**src/rtl/cache_fill_fsm_pkg.sv**
```systemverilog
// Shared types and field layout for the instruction-cache block fill engine.
// A 16-bit byte address splits as tag[15:10] / set[9:4] / offset[3:0].
package cache_fill_fsm_pkg;

    typedef enum logic [1:0] {
        IDLE = 2'd0,
        REQ  = 2'd1,
        FILL = 2'd2,
        DONE = 2'd3
    } state_t;

    localparam int ADDR_W          = 16;
    localparam int DATA_W          = 16;
    localparam int WORDS_PER_BLOCK = 8;
    localparam int SET_W           = 6;
    localparam int TAG_W           = 6;
    localparam int OFF_W           = 4;
    localparam int NUM_SETS        = 1 << SET_W;
    localparam int TAG_OUT_W       = TAG_W + 2;
    localparam int TAG_VALID_BIT   = 7;
    localparam int TAG_LRU_BIT     = 6;

    // Metadata word for a freshly filled line: valid, LRU cleared, address tag.
    function automatic logic [TAG_OUT_W-1:0] make_tag(input logic [TAG_W-1:0] tag);
        logic [TAG_OUT_W-1:0] t;
        t                = '0;
        t[TAG_W-1:0]     = tag;
        t[TAG_VALID_BIT] = 1'b1;
        t[TAG_LRU_BIT]   = 1'b0;
        return t;
    endfunction

endpackage

```
**src/rtl/cache_fill_fsm_if.sv**
```systemverilog
// Memory-port handshake between the fill engine (master) and the arbiter/memory (slave).
interface cache_fill_fsm_if;
    import cache_fill_fsm_pkg::*;

    logic              mem_req;
    logic              mem_rd_en;
    logic [ADDR_W-1:0] mem_address;
    logic              mem_grant;
    logic [DATA_W-1:0] mem_data;
    logic              mem_data_valid;

    modport master (
        output mem_req, mem_rd_en, mem_address,
        input  mem_grant, mem_data, mem_data_valid
    );

    modport slave (
        input  mem_req, mem_rd_en, mem_address,
        output mem_grant, mem_data, mem_data_valid
    );

endinterface

```
**src/rtl/onehot_decoder.sv**
```systemverilog
// N-bit index to 2^N one-hot vector, all zero when not enabled.
module onehot_decoder #(
    parameter int N = 3
) (
    input  logic [N-1:0]        idx,
    input  logic                en,
    output logic [(1<<N)-1:0]   onehot
);

    always_comb begin
        onehot = '0;
        if (en) onehot[idx] = 1'b1;
    end

endmodule

```
**src/rtl/cache_fill_fsm.sv**
```systemverilog
// Instruction-cache miss fill: requests the memory port, streams one 16B block
// into the victim way one word per cycle, then writes the tag and pulses fill_done.
module cache_fill_fsm #(
    parameter int MEM_LATENCY     = 4,
    parameter int WORDS_PER_BLOCK = cache_fill_fsm_pkg::WORDS_PER_BLOCK
) (
    input  logic                       clk,
    input  logic                       rst,
    input  logic                       miss_detected,
    input  logic [15:0]                miss_address,
    input  logic                       victim_way,
    cache_fill_fsm_if.master           mem,
    output logic                       fsm_busy,
    output logic                       write_en_0,
    output logic                       write_en_1,
    output logic                       tag_write_0,
    output logic                       tag_write_1,
    output logic [WORDS_PER_BLOCK-1:0] word_sel,
    output logic [63:0]                block_sel,
    output logic [15:0]                data_out,
    output logic [7:0]                 tag_out,
    output logic                       fill_done
);
    import cache_fill_fsm_pkg::*;

    localparam int IDX_W = $clog2(WORDS_PER_BLOCK);
    localparam logic [IDX_W-1:0] LAST_WORD = IDX_W'(WORDS_PER_BLOCK - 1);
    localparam logic [IDX_W:0]   ISSUE_END = (IDX_W + 1)'(WORDS_PER_BLOCK);

    // Address layout fixes the block at 8 halfwords; latency must be at least one cycle.
    if (MEM_LATENCY < 1 || WORDS_PER_BLOCK != 8) begin : g_param_check
        $error("cache_fill_fsm: unsupported MEM_LATENCY/WORDS_PER_BLOCK");
    end

    state_t                      state, state_nxt;
    logic [ADDR_W-OFF_W-1:0]     base;
    logic                        way;
    logic [IDX_W:0]              issue_cnt;
    logic [IDX_W-1:0]            recv_cnt;
    logic [IDX_W-1:0]            wr_idx;
    logic                        wr_vld;
    logic                        blk_en;
    logic                        unused_offset_bits;

    assign unused_offset_bits = ^miss_address[OFF_W-1:0];

    always_ff @(posedge clk) begin
        if (!rst) state <= IDLE;
        else      state <= state_nxt;
    end

    always_comb begin
        state_nxt       = state;
        mem.mem_req     = 1'b0;
        mem.mem_rd_en   = 1'b0;
        mem.mem_address = '0;
        fsm_busy        = 1'b0;
        tag_write_0     = 1'b0;
        tag_write_1     = 1'b0;
        tag_out         = '0;
        fill_done       = 1'b0;
        blk_en          = 1'b0;
        case (state)
            IDLE: begin
                if (miss_detected) state_nxt = REQ;
            end
            REQ: begin
                fsm_busy    = 1'b1;
                mem.mem_req = 1'b1;
                if (mem.mem_grant) state_nxt = FILL;
            end
            FILL: begin
                // Grant is assumed held until mem_req drops, so it is not re-checked here.
                fsm_busy    = 1'b1;
                mem.mem_req = 1'b1;
                blk_en      = 1'b1;
                if (issue_cnt != ISSUE_END) begin
                    mem.mem_rd_en   = 1'b1;
                    mem.mem_address = {base, issue_cnt[IDX_W-1:0], 1'b0};
                end
                if (mem.mem_data_valid && recv_cnt == LAST_WORD) state_nxt = DONE;
            end
            DONE: begin
                // The last word's registered write lands in this same cycle.
                fsm_busy    = 1'b1;
                blk_en      = 1'b1;
                tag_write_0 = ~way;
                tag_write_1 = way;
                tag_out     = make_tag(base[SET_W +: TAG_W]);
                fill_done   = 1'b1;
                state_nxt   = IDLE;
            end
            default: state_nxt = IDLE;
        endcase
    end

    always_ff @(posedge clk) begin
        if (!rst) begin
            base      <= '0;
            way       <= 1'b0;
            issue_cnt <= '0;
            recv_cnt  <= '0;
            wr_idx    <= '0;
            wr_vld    <= 1'b0;
            data_out  <= '0;
        end else begin
            wr_vld <= 1'b0;
            if (state == IDLE && miss_detected) begin
                base      <= miss_address[ADDR_W-1:OFF_W];
                way       <= victim_way;
                issue_cnt <= '0;
                recv_cnt  <= '0;
            end
            if (mem.mem_rd_en) issue_cnt <= issue_cnt + 1'b1;
            if (state == FILL && mem.mem_data_valid) begin
                wr_vld   <= 1'b1;
                wr_idx   <= recv_cnt;
                data_out <= mem.mem_data;
                recv_cnt <= recv_cnt + 1'b1;
            end
        end
    end

    assign write_en_0 = wr_vld & ~way;
    assign write_en_1 = wr_vld & way;

    onehot_decoder #(.N(IDX_W)) u_word_dec (
        .idx    (wr_idx),
        .en     (wr_vld),
        .onehot (word_sel)
    );

    onehot_decoder #(.N(SET_W)) u_set_dec (
        .idx    (base[SET_W-1:0]),
        .en     (blk_en),
        .onehot (block_sel)
    );

endmodule

```
**src/flat_wrapper.sv**
```systemverilog
// flat-port wrapper written by rule: the top's interface ports become plain ports
module cache_fill_fsm_flat import cache_fill_fsm_pkg::*;
#(
    parameter int MEM_LATENCY     = 4,
    parameter int WORDS_PER_BLOCK = cache_fill_fsm_pkg::WORDS_PER_BLOCK
)
  (clk, rst, miss_detected, miss_address, victim_way, fsm_busy, write_en_0, write_en_1, tag_write_0, tag_write_1, word_sel, block_sel, data_out, tag_out, fill_done, mem_mem_req, mem_mem_rd_en, mem_mem_address, mem_mem_grant, mem_mem_data, mem_mem_data_valid);
  cache_fill_fsm_if mem_i ();
  input  logic clk;
  input  logic rst;
  input  logic miss_detected;
  input  logic [15:0] miss_address;
  input  logic victim_way;
  output logic fsm_busy;
  output logic write_en_0;
  output logic write_en_1;
  output logic tag_write_0;
  output logic tag_write_1;
  output logic [WORDS_PER_BLOCK-1:0] word_sel;
  output logic [63:0] block_sel;
  output logic [15:0] data_out;
  output logic [7:0] tag_out;
  output logic fill_done;
  output wire logic [$bits(mem_i.mem_req)-1:0] mem_mem_req;
  output wire logic [$bits(mem_i.mem_rd_en)-1:0] mem_mem_rd_en;
  output wire logic [$bits(mem_i.mem_address)-1:0] mem_mem_address;
  input wire logic [$bits(mem_i.mem_grant)-1:0] mem_mem_grant;
  input wire logic [$bits(mem_i.mem_data)-1:0] mem_mem_data;
  input wire logic [$bits(mem_i.mem_data_valid)-1:0] mem_mem_data_valid;
  assign mem_mem_req = mem_i.mem_req;
  assign mem_mem_rd_en = mem_i.mem_rd_en;
  assign mem_mem_address = mem_i.mem_address;
  assign mem_i.mem_grant = mem_mem_grant;
  assign mem_i.mem_data = mem_mem_data;
  assign mem_i.mem_data_valid = mem_mem_data_valid;
  cache_fill_fsm #(.MEM_LATENCY(MEM_LATENCY), .WORDS_PER_BLOCK(WORDS_PER_BLOCK)) u_core (.clk(clk), .rst(rst), .miss_detected(miss_detected), .miss_address(miss_address), .victim_way(victim_way), .mem(mem_i), .fsm_busy(fsm_busy), .write_en_0(write_en_0), .write_en_1(write_en_1), .tag_write_0(tag_write_0), .tag_write_1(tag_write_1), .word_sel(word_sel), .block_sel(block_sel), .data_out(data_out), .tag_out(tag_out), .fill_done(fill_done));
endmodule
```
**config.mk**
```make
export PLATFORM = asap7
export DESIGN_NAME = cache_fill_fsm_flat
export DESIGN_NICKNAME = d
export VERILOG_FILES = /design/src/rtl/cache_fill_fsm_pkg.sv /design/src/rtl/cache_fill_fsm_if.sv /design/src/rtl/onehot_decoder.sv /design/src/rtl/cache_fill_fsm.sv /design/src/flat_wrapper.sv
export SDC_FILE = /design/constraint.sdc
export NUM_CORES = 1
export LEC_CHECK = 0
export ABC_CLOCK_PERIOD_IN_PS = 150
export BUFFER_PORTS_ARGS = -buffer_cell BUFx3_ASAP7_75t_R
export CAP_MARGIN = 20
export CORE_ASPECT_RATIO = 1.2
export CORE_MARGIN = 2
export CORE_UTILIZATION = 30
export CORNER = BC
export CTS_BUF_LIST = BUFx8_ASAP7_75t_R
export CTS_CLUSTER_SIZE = 12
export DETAILED_ROUTE_END_ITERATION = 10
export PLACE_DENSITY = 0.64
export SLEW_MARGIN = 20
export SYNTH_ARGS = -nofsm -noshare
export SYNTH_HDL_FRONTEND = slang
export SYNTH_SLANG_ARGS = --single-unit
```
**constraint.sdc**
```tcl
# times in ps, capacitances in fF
create_clock -name clk -period 150 [get_ports clk]
set_input_delay 22.5 -clock clk [delete_from_list [all_inputs] [get_ports clk]]
set_output_delay 22.5 -clock clk [all_outputs]
set_load 10 [all_outputs]
```
# Yosys cells after proc, flatten, opt, wreduce, memory -nomap -nowiden
# Cells that the tools add are included.
# word_totals
ff_bits	42
inputBits	38
output_inout_bits	120
elab_cells	63
# op_classes
n_addsub	2
order_cmp	4
eq_ne	8
muxes	26
n_bitwise	3
reduce_logical	12
# ops
op	count
64-bit 2-to-1 mux	1
16-bit 2-to-1 mux	2
8-bit 2-to-1 mux	2
1-bit 2-to-1 mux	11
4-bit 2-to-1 mux	2
2-bit one-hot mux with 4 select lines	1
6-bit by 7-bit less-than comparator with 1-bit output (second input constant)	1
1-bit demux with 6-bit select	1
6-bit by 1-bit greater-or-equal comparator with 1-bit output (second input constant)	1
2-bit 2-to-1 mux	3
3-bit 2-to-1 mux	2
1-bit logical AND	5
4-bit by 1-bit adder with 4-bit output (second input constant)	1
2-bit equality test (second input constant)	2
3-bit by 4-bit less-than comparator with 1-bit output (second input constant)	1
2-bit != test (second input constant)	2
4-bit != test (second input constant)	1
2-bit nonzero test	2
2-bit OR reduction	2
3-bit by 1-bit adder with 3-bit output (second input constant)	1
1-bit demux with 3-bit select	1
3-bit equality test (second input constant)	1
3-bit by 1-bit greater-or-equal comparator with 1-bit output (second input constant)	1
3-bit AND reduction	1
6 further kinds	7

# Longest topological paths before layout
# Gate-level depths: netlist (run 1).
# logic_depth
word_depth	5
depth_mapped	6
depth_no_buf	5

# Cells and area by module
# A second synthesis (run 1) with hierarchy kept.
# hier_totals
cells_unflattened	352
area_unflattened_um2	40.197
# modules_own_cells
module	instances	cells_each	area_each_um2	seq_area_each_um2
cache_fill_fsm	1	234	29.452	12.247
onehot_decoder (u_core.u_set_dec)	1	106	9.608	0.000
onehot_decoder (u_core.u_word_dec)	1	12	1.137	0.000

# Worst setup path before layout (run 1)
# Ideal clock, no wire load.
# synth_timing
kind	register to register
from	register u_core.state[0]
to	register u_core.issue_cnt[1]
setup_ps	15.1
arrival_ps	174.1
required_time_ps	134.9
path_slack_ps	-39.2
path_stages_with_launch	6
n_path_buf	1
synth_period_minus_slack_ps	189.2
cell_sequence	DFFHQNx1 NAND2x1 OR2x6 BUFx6f AND3x1 OA21x2
# synth_between
elab_chain_len	3
elab_cells_between_ends	6
cone_classes	eq/ne (1); mux (2); reduce/logical (3)
# synth_lines
item	line	text
start: declaration	cache_fill_fsm.sv:35	state_t state, state_nxt;
start signal: assignment	cache_fill_fsm.sv:49	else state <= state_nxt;
2-bit equality test or 2-bit zero test (tied branches)	cache_fill_fsm.sv:63, cache_fill_fsm.sv:108	
1-bit 2-to-1 mux or 1-bit logical AND (tied branches)	cache_fill_fsm.sv:63, cache_fill_fsm.sv:108	
4-bit 2-to-1 mux or 2-bit nonzero test (tied branches)	n/a	
end signal: assignment	cache_fill_fsm.sv:114	if (mem.mem_rd_en) issue_cnt <= issue_cnt + 1'b1;
end: declaration	cache_fill_fsm.sv:38	logic [IDX_W:0] issue_cnt;
# Parallel ways exist; a longest one is shown, timed or not.
# A chain may end at the register's enable or synchronous reset.

# Worst setup path in the final report (run 1)
# layout_timing
from	register u_core.state[1]
to	output port block_sel[3]
# layout_between
elab_chain_len	4
elab_cells_between_ends	5
cone_classes	eq/ne (2); mux (2); reduce/logical (1)
# layout_lines
item	line	text
2-bit equality test	cache_fill_fsm.sv:63	case (state)
2-bit OR reduction (no line) (*)	n/a	
1-bit 2-to-1 mux (*)	cache_fill_fsm.sv:63	
64-bit 2-to-1 mux (*)	onehot_decoder.sv:12	if (en) onehot[idx] = 1'b1;
end: declaration	flat_wrapper.sv:20	output logic [63:0] block_sel;
# Mark *: on every way between the ends. The rest lies on a longest branch, timed or not.

==> impl_metrics.toml, run 1 <==
[final_layout]
diodes = 0
fin_nets = 593
fin_cells = 646
drive_gt1_frac = 0.788
syn2layout_area_growth_pct = 105
fill_cells = 583

[sta]
finalClockSkew_ps = 2.45
rsz0062_at_grt = "true"
worst_slew_pin_slew_ps = 72.8
fmax_mhz = 4680
maxSlewViolCount = 0
finalSetupViolCount = 143
finalCritPeriodShare = 1.43
setup_slack_ps = -63.8
hold_viol = 0
slew_headroom = 0.773
period_minus_slack_ps = 214

[worst_hold_path]
hp-class = "input port to register"

[global_route]
grt_max_degree = 46
grt_overflow = 0
grtUsageTotal = 0.0663
grt_pass1_wl_mm = 2.03
grt_pass1_vias = 3706

[logic_synthesis]
avgSynthCellArea_um2 = 0.113
yosys_warnings = 1
synth_ff_type = "DFFHQNx1"
synth_cell_type_count = 27
ys_seq_elements = 42
synth_top_area_share = 0.316
async_flop_share = 0
yosysTopAreaCell = "DFFHQNx1"
netlist_area_um2 = 38.8
synth_cells = 344
yosys-top-cells-area = "DFFHQNx1, AND2x2, NOR2x1"
yosysSeqAreaShare = 0.316

[clock_network]
clkTransAtPathRegs_ps = 14
cts_max_path_buffers = 2
clk_latency_ps = 38
clock-root-buffer = "BUFx8"
cts-buffers-inserted = 5
cts_hold_buf = 0
htree_levels = 2
cts_sinks = 42
tritoncts = "built"

[die]
core_um2 = 125
io-pin-count = 158
rows = 45
fp.dieH_um = 16.5
initial_core_util = 0.309
die_area_um2 = 236
die_x_um = 14.4

[worst_setup_path]
endpoint = "block_sel[3]"
critPathRequiredTime_ps = 128
slowest_stage = "DFFHQNx2"
crit_chain = "INVx3, AND2x4, AND3x4, AND4x2, BUFx6f"
slowest_delay_ps = 49
reg2regPathDepth = 6
path_buf_inv = 2
cp_top_family = "simple AND/OR/NAND/NOR gates"
crit_path_end_kind = "output pin"
reg2reg_from = "u_core.state[1]"
worst-setup-path-type = "register to output pin"
crit_path_start_kind = "register"
r2r_end = "u_core.data_out[1]"
cp.arrival_ps = 191
regToRegSetupSlack_ps = -34
crit_cells = 5
startpoint = "u_core.state[1]"
cp_max_fo = 5

[route]
drc_errors = 0
wl_per_cell_um = 2.25
viasPerCell = 6.05
drtIter0Drc = 49
wl_mm = 1.45
num_vias = 3907
drtAntennaViolNets = 0
drt_first_pass_iters = 4

[placed_design]
numPortBuffers = 151
gp_congestion = 0.560
placed_cells = 606
hpwlAfterDp_mm = 1.03

[status]
outcome = "complete, but fails checks"
violations = "negative setup slack"

[power]
ir_worst_vdd_mv = 8.28
powerDensity_nw_per_um2 = 15100
power.total_uw = 1200
power_leakage_uw = 0.0770

[run]
max_cap_violations = 0
layout by cell type, fill, tap and decap left out, types with 13 or more instances in the layout:
| master | count |
|---|---|
| BUFx6f | 100 |
| BUFx3 | 90 |
| NOR2x2 | 39 |
| AND2x4 | 37 |
| BUFx12f | 37 |
| DFFHQNx1 | 34 |
| INVx1 | 31 |
| OA211x2 | 31 |
| NAND2x1 | 15 |
| OR2x2 | 14 |
| AND3x4 | 13 |
| AND3x1 | 13 |
where the power goes:
group	internal [uW]	total [uW]	switching, uW	leakage [uW]
clock network	167	339	172	0.00101
logic	184	379	195	0.0688
registers	454	483	28.2	0.00720
total	806	1200	395	0.0770
logic make-up (layout without fill, tap and decap cells):
| logic type | Yosys count | after routing | share of synthesized area |
|---|---|---|---|
| flip-flops | 42 | 42 | 0.316 |
| AO/OA/AOI/OAI | 45 | 45 | 0.129 |
| other | 1 | 2 | 0.00113 |
| XOR/XNOR | 2 | 2 | 0.00828 |
| AND/OR/NAND/NOR | 186 | 187 | 0.434 |
| buffers and inverters | 68 | 278 | 0.111 |
cell type report:
class | instances | area [um2] | area share
Clock buffer | 5 | 0.875 | 0.0110
Clock inverter | 3 | 0.306 | 0.00384
Inverter | 39 | 2.10 | 0.0264
Multi-Input combinational cell | 234 | 28.7 | 0.361
Sequential cell | 42 | 12.4 | 0.155
Tap cell | 90 | 2.62 | 0.0330
Tie cell | 2 | 0.0875 | 0.00110
Timing Repair Buffer | 230 | 32.5 | 0.408
Timing Repair inverter | 1 | 0.0437 | 0.000549
state kept, by name, summed over array words and instances (netlist names):
register          cells
u_core.recv_cnt       3
u_core.base          12
u_core.state          2
u_core.way            1
u_core.wr_idx         3
u_core.issue_cnt      4
u_core.data_out      16
u_core.wr_vld         1
routing by layer:
layer	up-vias	share of wire	wire length (um)	track usage
M2	2066	0.32	472	0.118
M1	1542	-	-	-
M5	0	0.072	104	0.0259
M6	0	0	0	0
M7	-	0	0	0
M3	217	0.51	743	0.142
M4	82	0.093	135	0.0356
per-stage QoR:
stage	area, um2	setup slack, ps	setup TNS (ps)	utilization	hold slack (ps)
2_1_floorplan	43.3	-22.3	-1212	-	33.6
3_3_place_gp	60.9	-23.7	-1836	0.486	44.2
3_5_place_dp	60.9	-24.8	-1964	0.486	44.3
4_1_cts	72.8	-63.4	-5500	0.581	3.71
5_1_grt	79.6	-66.8	-6554	0.635	2.91
6_report	79.6	-63.8	-6020	0.635	4.01
timing repair:
| item | in CTS | in global routing |
|---|---|---|
| resized for setup | 240 | 85 |
| setup endpoints to repair | 142 | 142 |
| pin swaps | 12 | 36 |
| gates cloned | 0 | 4 |
| setup buffers | 12 | 17 |
Yosys cell counts, types with 3 or more instances:
cell and number:
AND2x2 46, AND3x1 27, AND4x1 16, AO21x1 3
BUFx2 19, BUFx3 5, BUFx6f 4, DFFHQNx1 42
INVx1 35, NAND2x1 17, NOR2x1 45, OA211x2 31
OA21x2 11, OR2x2 15, OR2x4 3, OR3x1 8
OR4x1 5
worst min path at each step:
stage / startpoint / to / slack (ps) / cells past startpoint
finish: miss_address[10] / u_core.base[6] / 4 / 2
global placement: miss_address[15] / u_core.base[11] / 44 / 2
CTS: miss_address[10] / u_core.base[6] / 4 / 2
detailed placement: miss_address[12] / u_core.base[8] / 44 / 2
global route: miss_address[12] / u_core.base[8] / 3 / 2
floorplan: miss_address[4] / u_core.base[0] / 34 / 1
(Power assumes the default switching activity.)
==> inputs of run 2 (changes only) <==
- BUFFER_PORTS_ARGS: -buffer_cell BUFx3_ASAP7_75t_R -> default
- DONT_BUFFER_PORTS: default -> 1
- PLACE_DENSITY: 0.64 -> 0.53
- REMOVE_ABC_BUFFERS: default -> 1
==> impl_metrics.toml, run 2 (synthesis gave the netlist of run 1 again) <==
[clock_network]
cts-buffers-inserted = 5
cts_max_path_buffers = 2
clock-root-buffer = "BUFx8"
tritoncts = "built"
htree_levels = 2
clk_latency_ps = 36
clkTransAtPathRegs_ps = 13
cts_sinks = 42

[final_layout]
reg.largest.list = "u_core.data_out x16, u_core.base x12, u_core.issue_cnt x4"
regArea_um2 = 12.3
drive_gt1_frac = 0.689
final_cell_mix = "BUFx6f, BUFx3, AND2x4"
regMostFlops = "u_core.data_out"
multiInputGateArea_um2 = 27.3
layout.cells.most_common = "BUFx6f"
syn2layout_area_growth_pct = 67.9
largest_reg_flops = 16
final_area_um2 = 65.1
fin_cells = 576
fin_nets = 523
diodes = 0
fill_cells = 607

[status]
outcome = "complete, but fails checks"
violations = "negative setup slack"

[route]
drtIter0Drc = 23
wl_mm = 1.28
drt_first_pass_iters = 2
drc_errors = 0
num_vias = 3488
wl_per_cell_um = 2.22
drtAntennaViolNets = 0
viasPerCell = 6.06

[global_route]
grtUsageTotal = 0.0610
grt_pass1_vias = 3412
grt_max_degree = 35
grt_pass1_wl_mm = 1.87
grt_overflow = 0

[worst_setup_path]
startpoint = "u_core.state[1]"
slowest_stage = "DFFHQNx1"
crit_path_end_kind = "output pin"
cp_max_fo = 5
crit_path_start_kind = "register"
endpoint = "block_sel[5]"
r2r_end = "u_core.base[10]"
reg2regPathDepth = 9
slowest_delay_ps = 41
critPathRequiredTime_ps = 128
crit_chain = "BUFx3, NOR2x2, AND3x4, AND4x1, BUFx6f"
regToRegSetupSlack_ps = -39
worst-setup-path-type = "register to output pin"
cp.arrival_ps = 182
reg2reg_from = "u_core.state[1]"

[die]
initial_core_util = 0.309
rows = 45
io-pin-count = 158
core_um2 = 125
die_area_um2 = 236
fp.dieH_um = 16.5
die_x_um = 14.4

[worst_hold_path]
min_from = "rst"
hp-class = "input port to register"

[power]
powerDensity_nw_per_um2 = 17800
ir_worst_vdd_mv = 7.72
power.total_uw = 1160
power_leakage_uw = 0.0574

[placed_design]
hpwlAfterDp_um = 958
numPortBuffers = 0
placed_cell_area_um2 = 52.9
placed_cells = 525
gp_congestion = 0.548

[sta]
worst_slew_pin_slew_ps = 42.5
finalClockSkew_ps = 1.83
setup_slack_ps = -54.5
finalCritPeriodShare = 1.36
slew_headroom = 0.867
hold_viol = 0
maxSlewViolCount = 0
hold-worst-slack_ps = 1.17
fmax_mhz = 4890
rsz0062_at_grt = "true"
finalSetupTns_ps = -5539
finalSetupViolCount = 141
period_minus_slack_ps = 204

[run]
max_cap_violations = 0
run 2: changes by cell type in the layout (fill, tap and decap cells not counted), moves of 4 or more:
cell     previous run  this run
AND4x2              8         0
NAND2x1            15         8
BUFx12f            37         5
NAND2x2             2         9
OR4x1               1         5
NOR2x1              6        30
BUFx3              90        55
NOR2x2             39        15
OR4x2               5         1
AND4x1              8        16
AND3x1             13        17
BUFx2               0        18
BUFx6f            100        83
run 2: final cells by class:
class / count / area share
Multi-Input combinational cell: 234 / 0.420
Timing Repair Buffer: 161 / 0.300
Sequential cell: 42 / 0.190
Tap cell: 90 / 0.0403
Inverter: 39 / 0.0298
Clock buffer: 6 / 0.0161
Clock inverter: 2 / 0.00246
Tie cell: 2 / 0.00134
run 2: power breakdown:
| part | internal, uW | leakage [uW] | total, uW | switching (uW) |
|---|---|---|---|---|
| sequential | 455 | 0.00716 | 480 | 25.7 |
| clock | 189 | 0.00103 | 343 | 154 |
| combinational | 156 | 0.0492 | 338 | 182 |
| total | 799 | 0.0574 | 1160 | 361 |
run 2: routing by layer:
metal	global-route usage	routed length, um	up-vias
M2	0.119	469	1797
M4	0.0388	145	66
M6	0	0	0
M3	0.121	595	223
M7	0	0	-
M1	-	-	1402
M5	0.0187	65	0
run 2: metrics by stage:
stage	setup slack (ps)	util
global placement	-19.8	0.422
detailed placement	-21.0	0.422
finish	-54.5	0.519
global route	-58.9	0.519
CTS	-54.1	0.492
floorplan	-64.1	-
run 2: worst min path at each step:
stage / to / slack, ps / cells past startpoint
finish: u_core.data_out[9] / 1 / 1
global placement: u_core.issue_cnt[2] / 27 / 1
CTS: u_core.data_out[12] / 0.07 / 1
global route: u_core.data_out[2] / 0.05 / 1
floorplan: u_core.issue_cnt[2] / 22 / 1
detailed placement: u_core.issue_cnt[2] / 28 / 1
run 2: repair_timing:
item,in CTS,in global routing
gates cloned,2,0
pin swaps,30,35
resized for setup,115,40
hold buffers,16,1
hold endpoints to repair,23,2
setup endpoints to repair,135,141
setup buffers,10,15
run 2: critical path, delay by kind of cell, from the launching register on:
family	cells	cell delay (ps)
simple gates	3	63
flops	1	41
buf+inv	2	38
==> inputs of run 3 (changes only) <==
- CORE_UTILIZATION: 30 -> 59
- PLACE_DENSITY: 0.53 -> 0.85
==> impl_metrics.toml, run 3 <==
[logic_synthesis]
yosys_warnings = 1
netlist_area_um2 = 38.8
async_flop_share = 0
yosysSeqAreaShare = 0.316
avgSynthCellArea_um2 = 0.113
yosysTopAreaCell = "DFFHQNx1"
ys_top_cells_by_count = "AND2x2, NOR2x1, DFFHQNx1"
synth_top_area_share = 0.316
synth_cells = 344
synth_cell_type_count = 27
synth_ff_type = "DFFHQNx1"
synthMostInstantiatedCell = "AND2x2"
ys_seq_elements = 42
yosys-top-cells-area = "DFFHQNx1, AND2x2, NOR2x1"

[status]
first-error = "[ERROR DPL-0038] Utilization greater than 100%, impossible to legalize"
outcome = "did not finish"
stop_stage = "global routing"

[clock_network]
htree_levels = 2
clock-root-buffer = "BUFx8"
cts-buffers-inserted = 5
cts_sinks = 42
cts_max_path_buffers = 2

[die]
die_x_um = 11.4
fp.dieH_um = 12.9
initial_core_util = 0.611
rows = 32
io-pin-count = 158

[global_route]
grt_max_degree = 39

[sta]
worst-ep-kind = "output port"
crit_endpoint = "block_sel[60]"

[placed_design]
gp_congestion = 0.578
hpwlAfterDp_um = 966
placed_cells = 504
numPortBuffers = 0
run 3: repair_timing:
item                                    CTS
endpoints found under the hold margin    21
pin swaps                                20
resized for setup                       110
setup buffers                            11
gates cloned                              1
endpoints found under the setup margin  139
hold buffers                             14
run 3: kinds of logic after synthesis:
family	synth area share
AND/OR/NAND/NOR	0.434
buffers and inverters	0.111
AO/OA/AOI/OAI	0.129
flip-flops	0.316
XOR/XNOR	0.00828
other	0.00113
run 3: stage by stage:
stage | hold WS, ps | setup WS, ps | cell area (um2) | setup TNS, ps
2_1_floorplan | 22.0 | -64.1 | 36.3 | -4940
3_3_place_gp | 25.8 | -14.8 | 52.5 | -1163
3_5_place_dp | 26.9 | -17.5 | 52.5 | -1391
4_1_cts | 0.0715 | -50.1 | 60.8 | -4680
==> inputs of run 4 (changes only) <==
- ABC_CLOCK_PERIOD_IN_PS: 150 -> 190
- CORE_ASPECT_RATIO: 1.2 -> default
- CORE_UTILIZATION: 59 -> 40
- CTS_BUF_LIST: BUFx8_ASAP7_75t_R -> default
- CTS_CLUSTER_SIZE: 12 -> default
- PLACE_DENSITY: 0.85 -> default
- PLACE_DENSITY_LB_ADDON: default -> 0.15
- clock period: 150 -> 190 ps (I/O delays scaled with it)
==> impl_metrics.toml, run 4 (synthesis gave the netlist of run 1 again) <==
[status]
outcome = "complete, but fails checks"
violations = "negative setup slack"

[worst_setup_path]
cp_max_fo = 5
reg2regPathDepth = 7
reg2reg_from = "u_core.state[1]"
worst-setup-path-type = "register to output pin"
r2r_end = "u_core.data_out[7]"
crit_path_start_kind = "register"
regToRegSetupSlack_ps = 4
endpoint = "block_sel[7]"
crit_path_end_kind = "output pin"
critPathRequiredTime_ps = 162
cp.arrival_ps = 190
startpoint = "u_core.state[1]"

[die]
fp.dieH_um = 13.8
core_um2 = 92.4
io-pin-count = 158
rows = 35
initial_core_util = 0.420
die_x_um = 13.8
die_area_um2 = 192

[sta]
finalCritPeriodShare = 1.15
setup_slack_ps = -28.8
finalClockSkew_ps = 4.36
maxSlewViolCount = 0
fmax_mhz = 4570
period_minus_slack_ps = 219
hold_viol = 0
finalSetupTns_ps = -1781
slew_headroom = 0.773
finalSetupViolCount = 92
worst_slew_pin_slew_ps = 72.5
rsz0062_at_grt = "true"

[clock_network]
clkTransAtPathRegs_ps = 28
cts_sinks = 42
tritoncts = "built"
cts-buffers-inserted = 5
clk_latency_ps = 40
cts_max_path_buffers = 2
htree_levels = 2
clock-root-buffer = "BUFx2"

[global_route]
grt_max_degree = 36
grt_overflow = 0
grtUsageTotal = 0.0712
grt_pass1_vias = 3043
grt_pass1_wl_mm = 1.75

[route]
num_vias = 3480
wl_m2_um = 467
drt_first_pass_iters = 4
drc_errors = 0
wl_m4_um = 158
drtAntennaViolNets = 0
wl_mm = 1.33
wl_per_cell_um = 2.50
viasPerCell = 6.55
drtIter0Drc = 60
dr_wl_m3_um = 631

[final_layout]
largest_reg_flops = 16
fill_cells = 476
drive_gt1_frac = 0.659
diodes = 0
syn2layout_area_growth_pct = 55.6
final_cell_mix = "BUFx6f, AND2x4, DFFHQNx1"
reg.largest.list = "u_core.data_out x16, u_core.base x12, u_core.issue_cnt x4"
layout.cells.most_common = "BUFx6f"
regMostFlops = "u_core.data_out"
fin_cells = 531
fin_nets = 499

[worst_hold_path]
hp-class = "input port to register"

[power]
powerDensity_nw_per_um2 = 12900
power_leakage_uw = 0.0519
ir_worst_vdd_mv = 4.77

[placed_design]
numPortBuffers = 0
placed_cells = 453
gp_congestion = 0.543
hpwlAfterDp_um = 868

[run]
max_cap_violations = 0
-- run 4: cell type report --
type,instances,area [um2],share of cell area
Inverter,39,1.91,0.0317
Timing Repair Buffer,136,16.5,0.273
Clock buffer,6,0.481,0.00798
Sequential cell,42,12.3,0.204
Multi-Input combinational cell,235,26.9,0.446
Clock inverter,1,0.0729,0.00121
Tie cell,2,0.0875,0.00145
Tap cell,70,2.04,0.0339
-- run 4: worst min path at each step --
stage / from / slack, ps / depth (start not counted) / end
6_report: rst / 4 / 1 / u_core.way
5_1_grt: rst / 0.1 / 1 / u_core.way
4_1_cts: rst / 0.8 / 1 / u_core.data_out[7]
3_5_place_dp: rst / 34 / 1 / u_core.recv_cnt[0]
3_3_place_gp: rst / 35 / 1 / u_core.issue_cnt[2]
2_1_floorplan: rst / 28 / 1 / u_core.issue_cnt[2]
-- run 4: layer usage --
| metal | share of wire | track usage |
|---|---|---|
| M7 | 0 | 0 |
| M6 | 0 | 0 |
| M5 | 0.053 | 0.0276 |
| M4 | 0.12 | 0.0382 |
| M3 | 0.48 | 0.136 |
| M2 | 0.35 | 0.147 |
-- run 4: worst max-delay path: stages (launching register included) --
cell and delay (ps):
DFFHQNx1 47, BUFx6f 19, NOR2x2 11, AND3x4 26, AND4x1 26, BUFx6f 17
-- run 4: power by group --
part	switching, uW	total, uW	internal (uW)	leakage, uW
registers	18.8	375	356	0.00703
clock network	110	161	51.4	0.000353
logic	138	241	103	0.0445
-- run 4: through the flow --
| stage | worst slack (ps) | hold WS, ps | util | power [uW] | instance area (um2) |
|---|---|---|---|---|---|
| 2_1_floorplan | -30.1 | 28.0 | - | 516 | 36.3 |
| 3_3_place_gp | 12.2 | 35.1 | 0.510 | 549 | 47.2 |
| 3_5_place_dp | 10.3 | 34.4 | 0.510 | 550 | 47.2 |
| 4_1_cts | -26.8 | 0.760 | 0.599 | 751 | 55.3 |
| 5_1_grt | -35.6 | 0.142 | 0.653 | 800 | 60.3 |
| 6_report | -28.8 | 4.15 | 0.653 | 777 | 60.3 |
-- run 4: repair_timing --
item                                   in CTS  in global routing
setup endpoints to repair                  94                106
hold buffers                               16                  2
gates resized for setup                    95                 46
setup buffers                              19                 33
pin swaps                                  36                 21
gates cloned                                0                  4
endpoints found under the hold margin      23                 10
